## src/rtl/genius_seq_engine.sv

```systemverilog
// Genius memory-game sequence engine: LFSR symbol generation, tick-paced playback, press checking.
// Optional press timeout is compiled in with `define GENIUS_TIMEOUT_EN.
module genius_seq_engine #(
  parameter int unsigned N_CH          = 4,
  parameter int unsigned MAX_ROUNDS    = 16,
  parameter int unsigned TIMEOUT_TICKS = 5,
  localparam int unsigned SYM_W        = $clog2(N_CH),
  localparam int unsigned ROUND_W      = $clog2(MAX_ROUNDS + 1)
) (
  input  logic               CLOCK_50,
  input  logic               R,
  input  logic               start,
  input  logic [15:0]        seed,
  input  logic               tick,
  input  logic [N_CH-1:0]    btn,
  output logic [N_CH-1:0]    led,
  output logic [ROUND_W-1:0] round,
  output logic               playing,
  output logic               awaiting,
  output logic               match,
  output logic               win,
  output logic               lose
);

  localparam int unsigned ADDR_W = (MAX_ROUNDS > 1) ? $clog2(MAX_ROUNDS) : 1;
  localparam int unsigned DEPTH  = 1 << ADDR_W;
  localparam logic [15:0] LFSR_INIT = 16'hACE1;

  typedef enum logic [2:0] {
    StIdle, StGen, StShowOn, StShowOff, StWaitUser, StWin, StLose
  } state_e;

  state_e             state_q, state_d;
  logic [15:0]        lfsr_q, lfsr_d, lfsr_step;
  logic [ROUND_W-1:0] round_len_q, round_len_d;
  logic [ROUND_W-1:0] idx_q, idx_d, idx_inc;
  logic               match_q, match_d;
  logic               win_q, win_d;
  logic               lose_q, lose_d;
  logic               mem_we;
  logic               idx_last;
  logic [SYM_W-1:0]   cur_sym;
  logic [N_CH-1:0]    exp_oh;

  logic [SYM_W-1:0]   seq_mem [DEPTH];

`ifdef GENIUS_TIMEOUT_EN
  localparam int unsigned TCNT_W = $clog2(TIMEOUT_TICKS + 1);
  logic [TCNT_W-1:0] tcnt_q, tcnt_d;
`else
  logic unused_timeout;
  assign unused_timeout = (TIMEOUT_TICKS == 0);
`endif

  assign lfsr_step = {lfsr_q[14:0], lfsr_q[15] ^ lfsr_q[13] ^ lfsr_q[12] ^ lfsr_q[10]};
  assign idx_inc   = idx_q + ROUND_W'(1);
  assign idx_last  = (idx_inc == round_len_q);
  assign cur_sym   = seq_mem[idx_q[ADDR_W-1:0]];

  // Sequence buffer has no reset; every entry is written in GEN before it is read.
  always_ff @(posedge CLOCK_50) begin
    if (mem_we) begin
      seq_mem[round_len_q[ADDR_W-1:0]] <= lfsr_step[SYM_W-1:0];
    end
  end

  always_comb begin
    exp_oh          = '0;
    exp_oh[cur_sym] = 1'b1;
  end

  always_comb begin
    state_d     = state_q;
    lfsr_d      = lfsr_q;
    round_len_d = round_len_q;
    idx_d       = idx_q;
    match_d     = 1'b0;
    win_d       = win_q;
    lose_d      = lose_q;
    mem_we      = 1'b0;
`ifdef GENIUS_TIMEOUT_EN
    tcnt_d      = tcnt_q;
`endif
    unique case (state_q)
      StIdle, StWin, StLose: begin
        if (start) begin
          lfsr_d      = (seed == 16'h0000) ? LFSR_INIT : seed;
          round_len_d = '0;
          win_d       = 1'b0;
          lose_d      = 1'b0;
          state_d     = StGen;
        end
      end
      StGen: begin
        lfsr_d      = lfsr_step;
        mem_we      = 1'b1;
        round_len_d = round_len_q + ROUND_W'(1);
        idx_d       = '0;
        state_d     = StShowOn;
      end
      StShowOn: begin
        if (tick) state_d = StShowOff;
      end
      StShowOff: begin
        if (tick) begin
          if (idx_last) begin
            idx_d   = '0;
`ifdef GENIUS_TIMEOUT_EN
            tcnt_d  = '0;
`endif
            state_d = StWaitUser;
          end else begin
            idx_d   = idx_inc;
            state_d = StShowOn;
          end
        end
      end
      StWaitUser: begin
        if (btn != '0) begin
          // exp_oh is one-hot, so equality also rejects multi-hot presses.
          if (btn != exp_oh) begin
            lose_d  = 1'b1;
            state_d = StLose;
          end else begin
            idx_d = idx_inc;
`ifdef GENIUS_TIMEOUT_EN
            tcnt_d = '0;
`endif
            if (idx_last) begin
              match_d = 1'b1;
              if (round_len_q == ROUND_W'(MAX_ROUNDS)) begin
                win_d   = 1'b1;
                state_d = StWin;
              end else begin
                state_d = StGen;
              end
            end
          end
        end
`ifdef GENIUS_TIMEOUT_EN
        else if (tick) begin
          if (tcnt_q == TCNT_W'(TIMEOUT_TICKS - 1)) begin
            lose_d  = 1'b1;
            state_d = StLose;
          end else begin
            tcnt_d = tcnt_q + TCNT_W'(1);
          end
        end
`endif
      end
      default: state_d = StIdle;
    endcase
  end

  always_ff @(posedge CLOCK_50 or posedge R) begin
    if (R) begin
      state_q     <= StIdle;
      lfsr_q      <= LFSR_INIT;
      round_len_q <= '0;
      idx_q       <= '0;
      match_q     <= 1'b0;
      win_q       <= 1'b0;
      lose_q      <= 1'b0;
`ifdef GENIUS_TIMEOUT_EN
      tcnt_q      <= '0;
`endif
    end else begin
      state_q     <= state_d;
      lfsr_q      <= lfsr_d;
      round_len_q <= round_len_d;
      idx_q       <= idx_d;
      match_q     <= match_d;
      win_q       <= win_d;
      lose_q      <= lose_d;
`ifdef GENIUS_TIMEOUT_EN
      tcnt_q      <= tcnt_d;
`endif
    end
  end

  always_comb begin
    led = '0;
    if (state_q == StShowOn) led = exp_oh;
  end

  assign playing  = (state_q == StShowOn) || (state_q == StShowOff);
  assign awaiting = (state_q == StWaitUser);
  assign round    = round_len_q;
  assign match    = match_q;
  assign win      = win_q;
  assign lose     = lose_q;

endmodule

```

## config.mk

```make
export PLATFORM = ihp-sg13g2
export DESIGN_NAME = genius_seq_engine
export DESIGN_NICKNAME = d
export VERILOG_FILES = /design/src/rtl/genius_seq_engine.sv
export SDC_FILE = /design/constraint.sdc
export NUM_CORES = 1
export LEC_CHECK = 0
export BUFFER_PORTS_ARGS = -buffer_cell sg13g2_buf_4
export CORE_MARGIN = 20
export CORE_UTILIZATION = 25
export CTS_BUF_LIST = sg13g2_buf_16
export DETAILED_ROUTE_END_ITERATION = 6
export GPL_ROUTABILITY_DRIVEN = 0
export MAX_ROUTING_LAYER = Metal4
export PLACE_DENSITY = 0.39
export SLEW_MARGIN = 5
export SYNTH_ARGS = -nofsm -noshare
export SYNTH_HDL_FRONTEND = slang
export SYNTH_SLANG_ARGS = --single-unit
```

## constraint.sdc

```tcl
create_clock -name CLOCK_50 -period 1.46 [get_ports CLOCK_50]
set_input_delay 0.292 -clock CLOCK_50 [delete_from_list [all_inputs] [get_ports CLOCK_50]]
set_output_delay 0.292 -clock CLOCK_50 [all_outputs]
set_load 0.02 [all_outputs]
```

==> run summary, run 1 <==
Status -> complete, but fails checks
Failing checks -> max-fanout violations, negative setup slack
Xor and xnor area share after synthesis -> 0.0153
Yosys warnings -> 1
Vias in the first global route -> 3644
Pwr dens -> 967 mW/mm^2
Wire length per cell -> 25.7 um
Die area -> 0.0412 sq mm
Post-synthesis mux area share -> 0.135
Tap cells -> 0
H-tree levels -> 4
Fmax -> 0.575 GHz
WP buf/inv -> 3
CP Launch Type -> flop
R2r worst-path depth -> 11
Post-synthesis compound-gate area fraction -> 0.101
Final min period -> 1740 ps
Crit-path cells -> buf_4 > nand2b_1 > o21ai_1 > buf_1 > or3_1 > a221oi_1 > or4_1 > a221oi_1 > buf_2 > o21ai_1 > o21ai_1
Peak supply drop -> 9700 uV
Die Height -> 203 um
Count of final setup violators -> 15
CP dominant cell by count -> o21ai_1
Pin count of the biggest net entering global routing -> 17
Nets -> 597
Reg-to-reg slack, setup -> -280 ps
Setup ws final -> -278 ps
Mapped Area -> 0.00665 sq mm
Detail Route Antenna Nets -> 0
Post-cts hold buffer count -> 0
Pre-Repair DR Iteration Count -> 5
Avg Cell Area, Syn -> 17.3 sq um
CP required -> 1550 ps
CTS clk-pin slew, worst paths -> 20 ps
Reg2Reg Launch Point -> idx_q[0]
Post-detail-place hpwl -> 11800 um
Power, Total -> 0.00882 W
RR Endpoint -> idx_q[2]
Slew @ Worst Pin -> 278 ps
Top-Level Pins -> 38
RSZ-0062 raised after global routing -> yes
WL final -> 15100 um
Worst setup path endpoint -> idx_q[2]
Routed vias/inst -> 5.58
Sequential fraction of the synthesis area -> 0.472
Ant diodes -> 0
Grt total ovfl -> 0
Count of unique library cells instantiated by Yosys -> 34
Clk root buf -> buf_16
Relative slew slack -> 0.889
Share of layout cells above drive strength 1 -> 0.181
Vias after detailed routing -> 3267
Max_cap viols -> 0
Critical Path Sink Type -> flop
# DRC -> 0
Max-slew violations -> 0
DP Area -> 0.00806 sq mm
Largest family of logic cells by synthesized area -> simple AND/OR/NAND/NOR gates
Input/output buffers -> 37
CP max stage delay -> 260 ps
Clock Latency Late Sink -> 230 ps
CP Depth -> 11
Clock skew -> 27.4 ps
Critical path fanouts, max -> 8
Setup Crit Path Kind -> reg2reg
Commonest non-fill, non-tap cell in the layout -> buf_1
Total core area -> 0.0258 sq mm
CTS tree -> done
Period utilization -> 1.19
Area grow syn2layout -> 37.3%
Total CTS buffers -> 17
Final Hold Violating Endpoints -> 0
Simple-Gate Fraction of Synth Area -> 0.222
Final instance area -> 0.00913 sq mm
Fillers -> 1712
First-pass GRT wire length -> 23900 um
Row cnt -> 42
Global Route Usage Sum -> 0.0710
Slowest-stage cell, CP -> dfrbpq_2
Static leakage -> 1090 nW
Delay-heaviest family, CP -> compound AO/OA/AOI/OAI gates
CP arrival -> 1830 ps
Number of synthesized register bits -> 64
Commonest cells after routing, fill and taps aside -> 108 x buf_1, 61 x dfrbpq_1, 41 x buf_4
Worst Hold Class -> in2reg
Initial core utilization -> 0.257
Maximum root-to-sink buffer count -> 2
Clock sinks -> 64
Initial antenna violation count -> 0
Die width -> 203 um
DRT iter0 DRCs -> 150
Critical path origin -> idx_q[0]
Max-fanout violation count -> 1
Syn Inst Count -> 384
==> metrics by stage <==
step,hold WS [ps],setup WS [ps],util,cells,TNS (ps)
floorplan,258,-93.8,-,415,-440
global placement,270,-241,0.312,539,-2270
detailed placement,274,-242,0.312,539,-2620
CTS,251,-300,0.348,576,-3760
global route,201,-406,0.353,586,-6820
finish,267,-278,0.353,586,-3640
==> routing by layer <==
metal | up-vias | part of all wire | wire [um] | global-route usage
Metal1 | 1769 | - | - | -
Metal2 | 1462 | 0.52 | 7820 | 0.122
Metal3 | 36 | 0.47 | 7080 | 0.0857
Metal4 | 0 | 0.0098 | 147 | 0.000745
Metal5 | - | 0 | 0 | -
==> cells by family after synthesis <==
kind of cell,count (synthesis)
AOI/OAI and AO/OA,66
xor gates and xnor gates,7
DFF,64
and+or+nand+nor,159
other,1
buffers and inverters,44
muxes,43
==> Yosys cell counts (all sizes together) <==
| library cell | instances | area share |
|---|---|---|
| nand3b | 11 | 0.021 |
| tiehi | 1 | 0.0011 |
| and4 | 1 | 0.0022 |
| xor2 | 1 | 0.0022 |
| nor2 | 35 | 0.038 |
| or4 | 2 | 0.0044 |
| nor4 | 14 | 0.026 |
| a22oi | 4 | 0.0065 |
| nor2b | 10 | 0.014 |
| and2 | 5 | 0.0071 |
| nand4 | 4 | 0.0066 |
| a21oi | 18 | 0.025 |
| mux2 | 37 | 0.10 |
| and3 | 2 | 0.0038 |
| dfrbpq | 64 | 0.47 |
| nor3 | 11 | 0.018 |
| xnor2 | 6 | 0.013 |
| mux4 | 6 | 0.034 |
| or2 | 5 | 0.0068 |
| nand2b | 15 | 0.020 |
| nand2 | 32 | 0.035 |
| a221oi | 8 | 0.017 |
| inv | 15 | 0.012 |
| nand3 | 9 | 0.012 |
| o21ai | 30 | 0.041 |
| a21o | 6 | 0.011 |
| or3 | 3 | 0.0057 |
| buf | 29 | 0.042 |
==> tightest hold or removal path, stage by stage <==
cell,delay (ps)
buf_4,60
a22oi_1,60
nand2_1,50
==> where the power goes <==
part | switching [W] | internal (W)
clock network | 0.000694 | 0.00171
registers | 0.000287 | 0.00322
logic | 0.00151 | 0.00141
==> how the worst min path moves through the flow <==
| stage | depth (start not counted) | to | slack, ps | start |
|---|---|---|---|---|
| global placement | 1 | lfsr_q[15] | 270 | lfsr_q[14] |
| floorplan | 1 | lfsr_q[10] | 260 | lfsr_q[9] |
| global route | 3 | lfsr_q[9] | 200 | seed[9] |
| CTS | 3 | lfsr_q[3] | 250 | seed[3] |
| finish | 3 | lfsr_q[9] | 270 | seed[9] |
| detailed placement | 1 | lfsr_q[15] | 270 | lfsr_q[14] |
==> registers in the layout, indices dropped and copies added, names as in the netlist <==
register  cells
match         1
seq_mem      32
state_q       3
lose          1
idx_q         5
round         5
lfsr_q       16
win           1
==> cell type report <==
cell class	instances	area (sq um)	area share
Multi-Input combinational cell	275	3240	0.355
Clock buffer	17	771	0.0845
Tie cell	32	232	0.0254
Clock inverter	15	81.6	0.00895
Sequential cell	64	3140	0.344
Inverter	15	81.6	0.00895
Timing Repair Buffer	168	1580	0.173
==> what timing repair did <==
action                     4_1_cts  5_1_grt
hold endpoints to repair         0        0
pin swaps                        3        8
setup endpoints to repair       17       54
resized for setup                9       16
setup buffers                    5       11
(Power assumes the default switching activity.)
==> inputs of run 2 (changes only) <==
- PLACE_DENSITY: 0.39 -> default
==> run 2 against run 1 <==
  * The run still ends with max-fanout violations, negative setup slack unresolved
  * Worst setup slack lost 34 ps
  * Sequential power is essentially flat
  * Register-to-register slack lost 30 ps
  * Critical endpoint is now led[0]
  * Fmax shrank 1.9%
  * Global-route usage shrank 0.45 points
  * Combinational power is essentially flat
  * First-iteration DRC count shrank 7.3%
  * Hold slack gained 13 ps
  * Sequential share of layout area grew 0.21 points
  * Critical path depth shrank 4
  * Final cell count shrank 1.5%
==> run summary, run 2 (synthesized netlist as in run 1, its figures left out) <==
Max reg flops -> 32
Pwr dens -> 974 mW/mm^2
Area grow syn2layout -> 36.4%
Count of final setup violators -> 15
Slew @ Worst Pin -> 273 ps
Initial antenna violation count -> 0
CP required -> 1170 ps
Period utilization -> 1.21
Final Hold Violating Endpoints -> 0
Fmax -> 0.564 GHz
First-pass GRT wire length -> 23300 um
Critical path origin -> idx_q[0]
Critical path fanouts, max -> 5
Clock sinks -> 64
Status -> complete, but fails checks
Static leakage -> 1100 nW
WHS Path Cells -> 1
Relative slew slack -> 0.891
Detail Route Antenna Nets -> 0
RR Endpoint -> state_q[2]
Wire length per cell -> 25.0 um
R2r worst-path depth -> 11
Grt total ovfl -> 0
Worst Hold End -> lfsr_q[10]
Max-fanout violation count -> 1
Failing checks -> max-fanout violations, negative setup slack
Ant diodes -> 0
Vias after detailed routing -> 3446
CTS tree -> done
Nets -> 588
Setup Crit Path Kind -> reg2out
DRT iter0 DRCs -> 139
Row cnt -> 42
Hold_sp -> lfsr_q[9]
Reg-to-reg slack, setup -> -310 ps
Total CTS buffers -> 17
RSZ-0062 raised after global routing -> yes
Reg2Reg Launch Point -> idx_q[0]
Top-Level Pins -> 38
Total core area -> 0.0258 sq mm
CP arrival -> 1480 ps
Share of layout cells above drive strength 1 -> 0.180
CP Launch Type -> flop
Commonest cells after routing, fill and taps aside -> 101 x buf_1, 61 x dfrbpq_1, 37 x mux2_1, 37 x buf_4, 32 x tiehi
Max_cap viols -> 0
Hold slack -> 280 ps
Final min period -> 1770 ps
WL final -> 14400 um
Maximum root-to-sink buffer count -> 2
Commonest non-fill, non-tap cell in the layout -> buf_1
Die width -> 203 um
Global Route Usage Sum -> 0.0665
Worst Hold Class -> reg2reg
Initial core utilization -> 0.257
H-tree levels -> 4
Setup ws final -> -312 ps
Clock Latency Late Sink -> 210 ps
Clk root buf -> buf_16
Max-slew violations -> 0
Die area -> 0.0412 sq mm
CTS clk-pin slew, worst paths -> 20 ps
Pre-Repair DR Iteration Count -> 4
Vias in the first global route -> 3669
# DRC -> 0
Input/output buffers -> 37
Critical Path Sink Type -> output pin
Peak supply drop -> 14300 uV
Clock skew -> 7.87 ps
Fillers -> 1664
Final setup TNS -> -3830 ps
Tap cells -> 0
Post-detail-place hpwl -> 11100 um
Routed vias/inst -> 5.97
Pin count of the biggest net entering global routing -> 17
Die Height -> 203 um
run 2: routing by layer:
layer | wire length [um] | GRT usage | part of all wire
Metal2 | 7440 | 0.118 | 0.51
Metal5 | 0 | - | 0
Metal4 | 511 | 0.000745 | 0.035
Metal3 | 6490 | 0.0774 | 0.45
run 2: worst max-delay path, stage by stage (launching register included):
cell,delay [ps]
dfrbpq_2,240
buf_2,110
mux4_1,230
and2_2,110
or4_1,220
buf_2,100
nor4_2,130
buf_4,140
run 2: cell type report:
class,instances,area [sq um],share of cell area
clock buffers,17,771,0.0850
clock inverters,15,81.6,0.00900
inverters,15,81.6,0.00900
multi-input cells,275,3240,0.358
flip-flops and latches,64,3140,0.346
tie cells,32,232,0.0256
repair buffers,159,1520,0.167
run 2: per-stage QoR:
step	instances	cell area, sq um	setup slack [ps]	power, W	util
after floorplan	415	6890	-93.8	0.00520	-
after global placement	530	7960	-184	0.00611	0.308
after detailed placement	530	7960	-267	0.00619	0.308
after CTS	574	8970	-296	0.00879	0.347
after global routing	577	9070	-428	0.00930	0.351
final	577	9070	-312	0.00884	0.351
run 2: power by group:
part,internal (W),switching (W)
registers,0.00322,0.000292
logic,0.00139,0.00153
clock network,0.00171,0.000693
run 2: how the worst max path moves through the flow:
stage                 endpoint  depth (start not counted)
floorplan             idx_q[3]                          9
global placement    state_q[2]                          9
detailed placement  state_q[2]                          9
CTS                 state_q[2]                         10
global route          idx_q[3]                         11
finish                  led[0]                          7
run 2: repair_timing:
action	in CTS	in global routing
gates resized for setup	17	17
hold buffers	0	0
pin swaps	16	14
gates cloned	0	0
endpoints found under the setup margin	15	19
setup buffers	12	4
==> inputs of run 3 (changes only) <==
- clock period: 1.46 -> 2.3 ns (I/O delays scaled with it)
==> run 3 against run 2 <==
  * Global-route usage down 0.66 points
  * Via count down 15%
  * Sequential power down 36%
  * Non-clock buffer count down 94
  * Clock skew up 9.0 ps
  * First-iteration DRC count down 16%
  * Critical endpoint unchanged
  * Utilization down 3.7 points
  * Worst setup slack better by 560 ps
  * Highest routed layer unchanged
  * The run ends with max-fanout violations unresolved
  * Combinational power down 49%
  * Total power down 41%
==> run summary, run 3 (synthesized netlist as in run 1, its figures left out) <==
Static leakage -> 1150 nW
Reg-to-reg slack, setup -> 280 ps
Setup Crit Path Kind -> reg2out
Hold_sp -> lfsr_q[9]
Vias in the first global route -> 3084
CP arrival -> 1590 ps
CP Launch Type -> flop
Initial antenna violation count -> 0
Clk root buf -> buf_16
R2r worst-path depth -> 9
Input/output buffers -> 37
Die width -> 203 um
Pin count of the biggest net entering global routing -> 17
Final Hold Violating Endpoints -> 0
Grt total ovfl -> 0
Critical path fanouts, max -> 8
Final setup TNS -> 0 ps
DRT iter0 DRCs -> 117
CTS clk-pin slew, worst paths -> 20 ps
Reg2Reg Launch Point -> idx_q[0]
Critical Path Sink Type -> output pin
Failing checks -> max-fanout violations
Post-cts hold buffer count -> 0
Post-detail-place hpwl -> 10100 um
# Post-CTS Setup Buffers -> 0
Row cnt -> 42
Post-CTS sizing -> 0
Clock skew -> 16.9 ps
Global Route Usage Sum -> 0.0599
Status -> complete, but fails checks
Wire length per cell -> 27.4 um
Pre-Repair DR Iteration Count -> 4
Max_cap viols -> 0
Period utilization -> 0.891
Final min period -> 2050 ps
WHS Path Cells -> 1
Peak supply drop -> 15400 uV
RR Endpoint -> idx_q[2]
WP buf/inv -> 1
Commonest non-fill, non-tap cell in the layout -> dfrbpq_1
Die Height -> 203 um
Routed length on Metal4 -> 313 um
Count of final setup violators -> 0
Pwr dens -> 639 mW/mm^2
Max-fanout violation count -> 1
CTS tree -> done
Routed vias/inst -> 6.27
Total CTS buffers -> 17
Max reg flops -> 32
Delay-heaviest family, CP -> simple AND/OR/NAND/NOR gates
Worst Hold Class -> reg2reg
Fmax -> 0.488 GHz
Relative slew slack -> 0.830
Maximum root-to-sink buffer count -> 2
Highest metal used -> Metal4
Detail Route Antenna Nets -> 0
Vias after detailed routing -> 2934
CP max stage delay -> 340 ps
Clock Latency Late Sink -> 220 ps
WL final -> 12800 um
Wire length on Metal2 -> 6570 um
Area grow syn2layout -> 22.0%
H-tree levels -> 4
# DRC -> 0
Top-Level Pins -> 38
Crit-path cells -> mux4_1 > and3_2 > or4_1 > nor4_1 > buf_4
Metal3 WL -> 5960 um
Nets -> 494
RSZ-0062 raised after global routing -> no
Slowest-stage cell, CP -> dfrbpq_1
Power, Total -> 0.00518 W
First-pass GRT wire length -> 20600 um
Slew @ Worst Pin -> 426 ps
Total core area -> 0.0258 sq mm
Tap cells -> 0
CP required -> 1840 ps
Max-slew violations -> 0
Die area -> 0.0412 sq mm
Ant diodes -> 0
Share of layout cells above drive strength 1 -> 0.135
Initial core utilization -> 0.257
Commonest cells after routing, fill and taps aside -> 64 x dfrbpq_1, 37 x mux2_1, 37 x buf_4
Worst Hold End -> lfsr_q[10]
Clock sinks -> 64
## run 3: cell count changes in the layout (fill, tap and decap cells not counted), moves of 3 or more
cell / delta
dfrbpq_1: +3
inv_1: -15
nor4_2: -3
buf_1: -74
nor3_1: +3
nor2_1: +5
nor3_2: -3
buf_2: -16
nor2_2: -5
buf_8: -4
dfrbpq_2: -3
nor4_1: +3
## run 3: through the flow
step | std cells | utilization | cell area, sq um | hold WS, ps | setup slack, ps
final | 468 | 0.314 | 8110 | 280 | 252
after global routing | 468 | 0.314 | 8110 | 294 | 119
after CTS | 468 | 0.314 | 8110 | 283 | 205
after detailed placement | 451 | 0.284 | 7340 | 275 | 309
after global placement | 451 | 0.284 | 7340 | 274 | 416
after floorplan | 415 | - | 6870 | 258 | 630
## run 3: layout make-up
cell class | count | area (sq um)
tie | 32 | 232
sequential | 64 | 3140
multi-input combinational | 275 | 3150
timing repair buffer | 65 | 742
inverter | 15 | 81.6
clock buffer | 17 | 771
fill | 1706 | 17700
## run 3: metal layers
metal / global-route usage / vias up
Metal1: - / 1543
Metal2: 0.105 / 1323
Metal3: 0.0711 / 68
Metal4: 0.000745 / 0
Metal5: - / -
## run 3: worst reg2reg max path: cells and delay by family (launching register included)
family | cells | stage delay, ps
multiplexers | 1 | 230
AO/OA/AOI/OAI | 4 | 640
buffers and inverters | 1 | 150
AND/OR/NAND/NOR | 3 | 530
flip-flops | 1 | 340
## run 3: worst max path at each step
| stage | start | to | slack (ps) | cells after the start |
|---|---|---|---|---|
| global route | idx_q[0] | idx_q[1] | 120 | 8 |
| finish | idx_q[0] | led[0] | 250 | 5 |
| global placement | idx_q[0] | idx_q[4] | 420 | 9 |
| CTS | idx_q[0] | led[0] | 200 | 5 |
| detailed placement | idx_q[0] | idx_q[1] | 310 | 8 |
| floorplan | idx_q[0] | led[0] | 630 | 5 |
## run 3: where the power goes
| part | switching (W) | total (W) | internal [W] |
|---|---|---|---|
| Sequential | 0.000191 | 0.00223 | 0.00204 |
| Combinational | 0.000811 | 0.00149 | 0.000680 |
| Clock | 0.000395 | 0.00146 | 0.00106 |
| Total | 0.00140 | 0.00518 | 0.00378 |
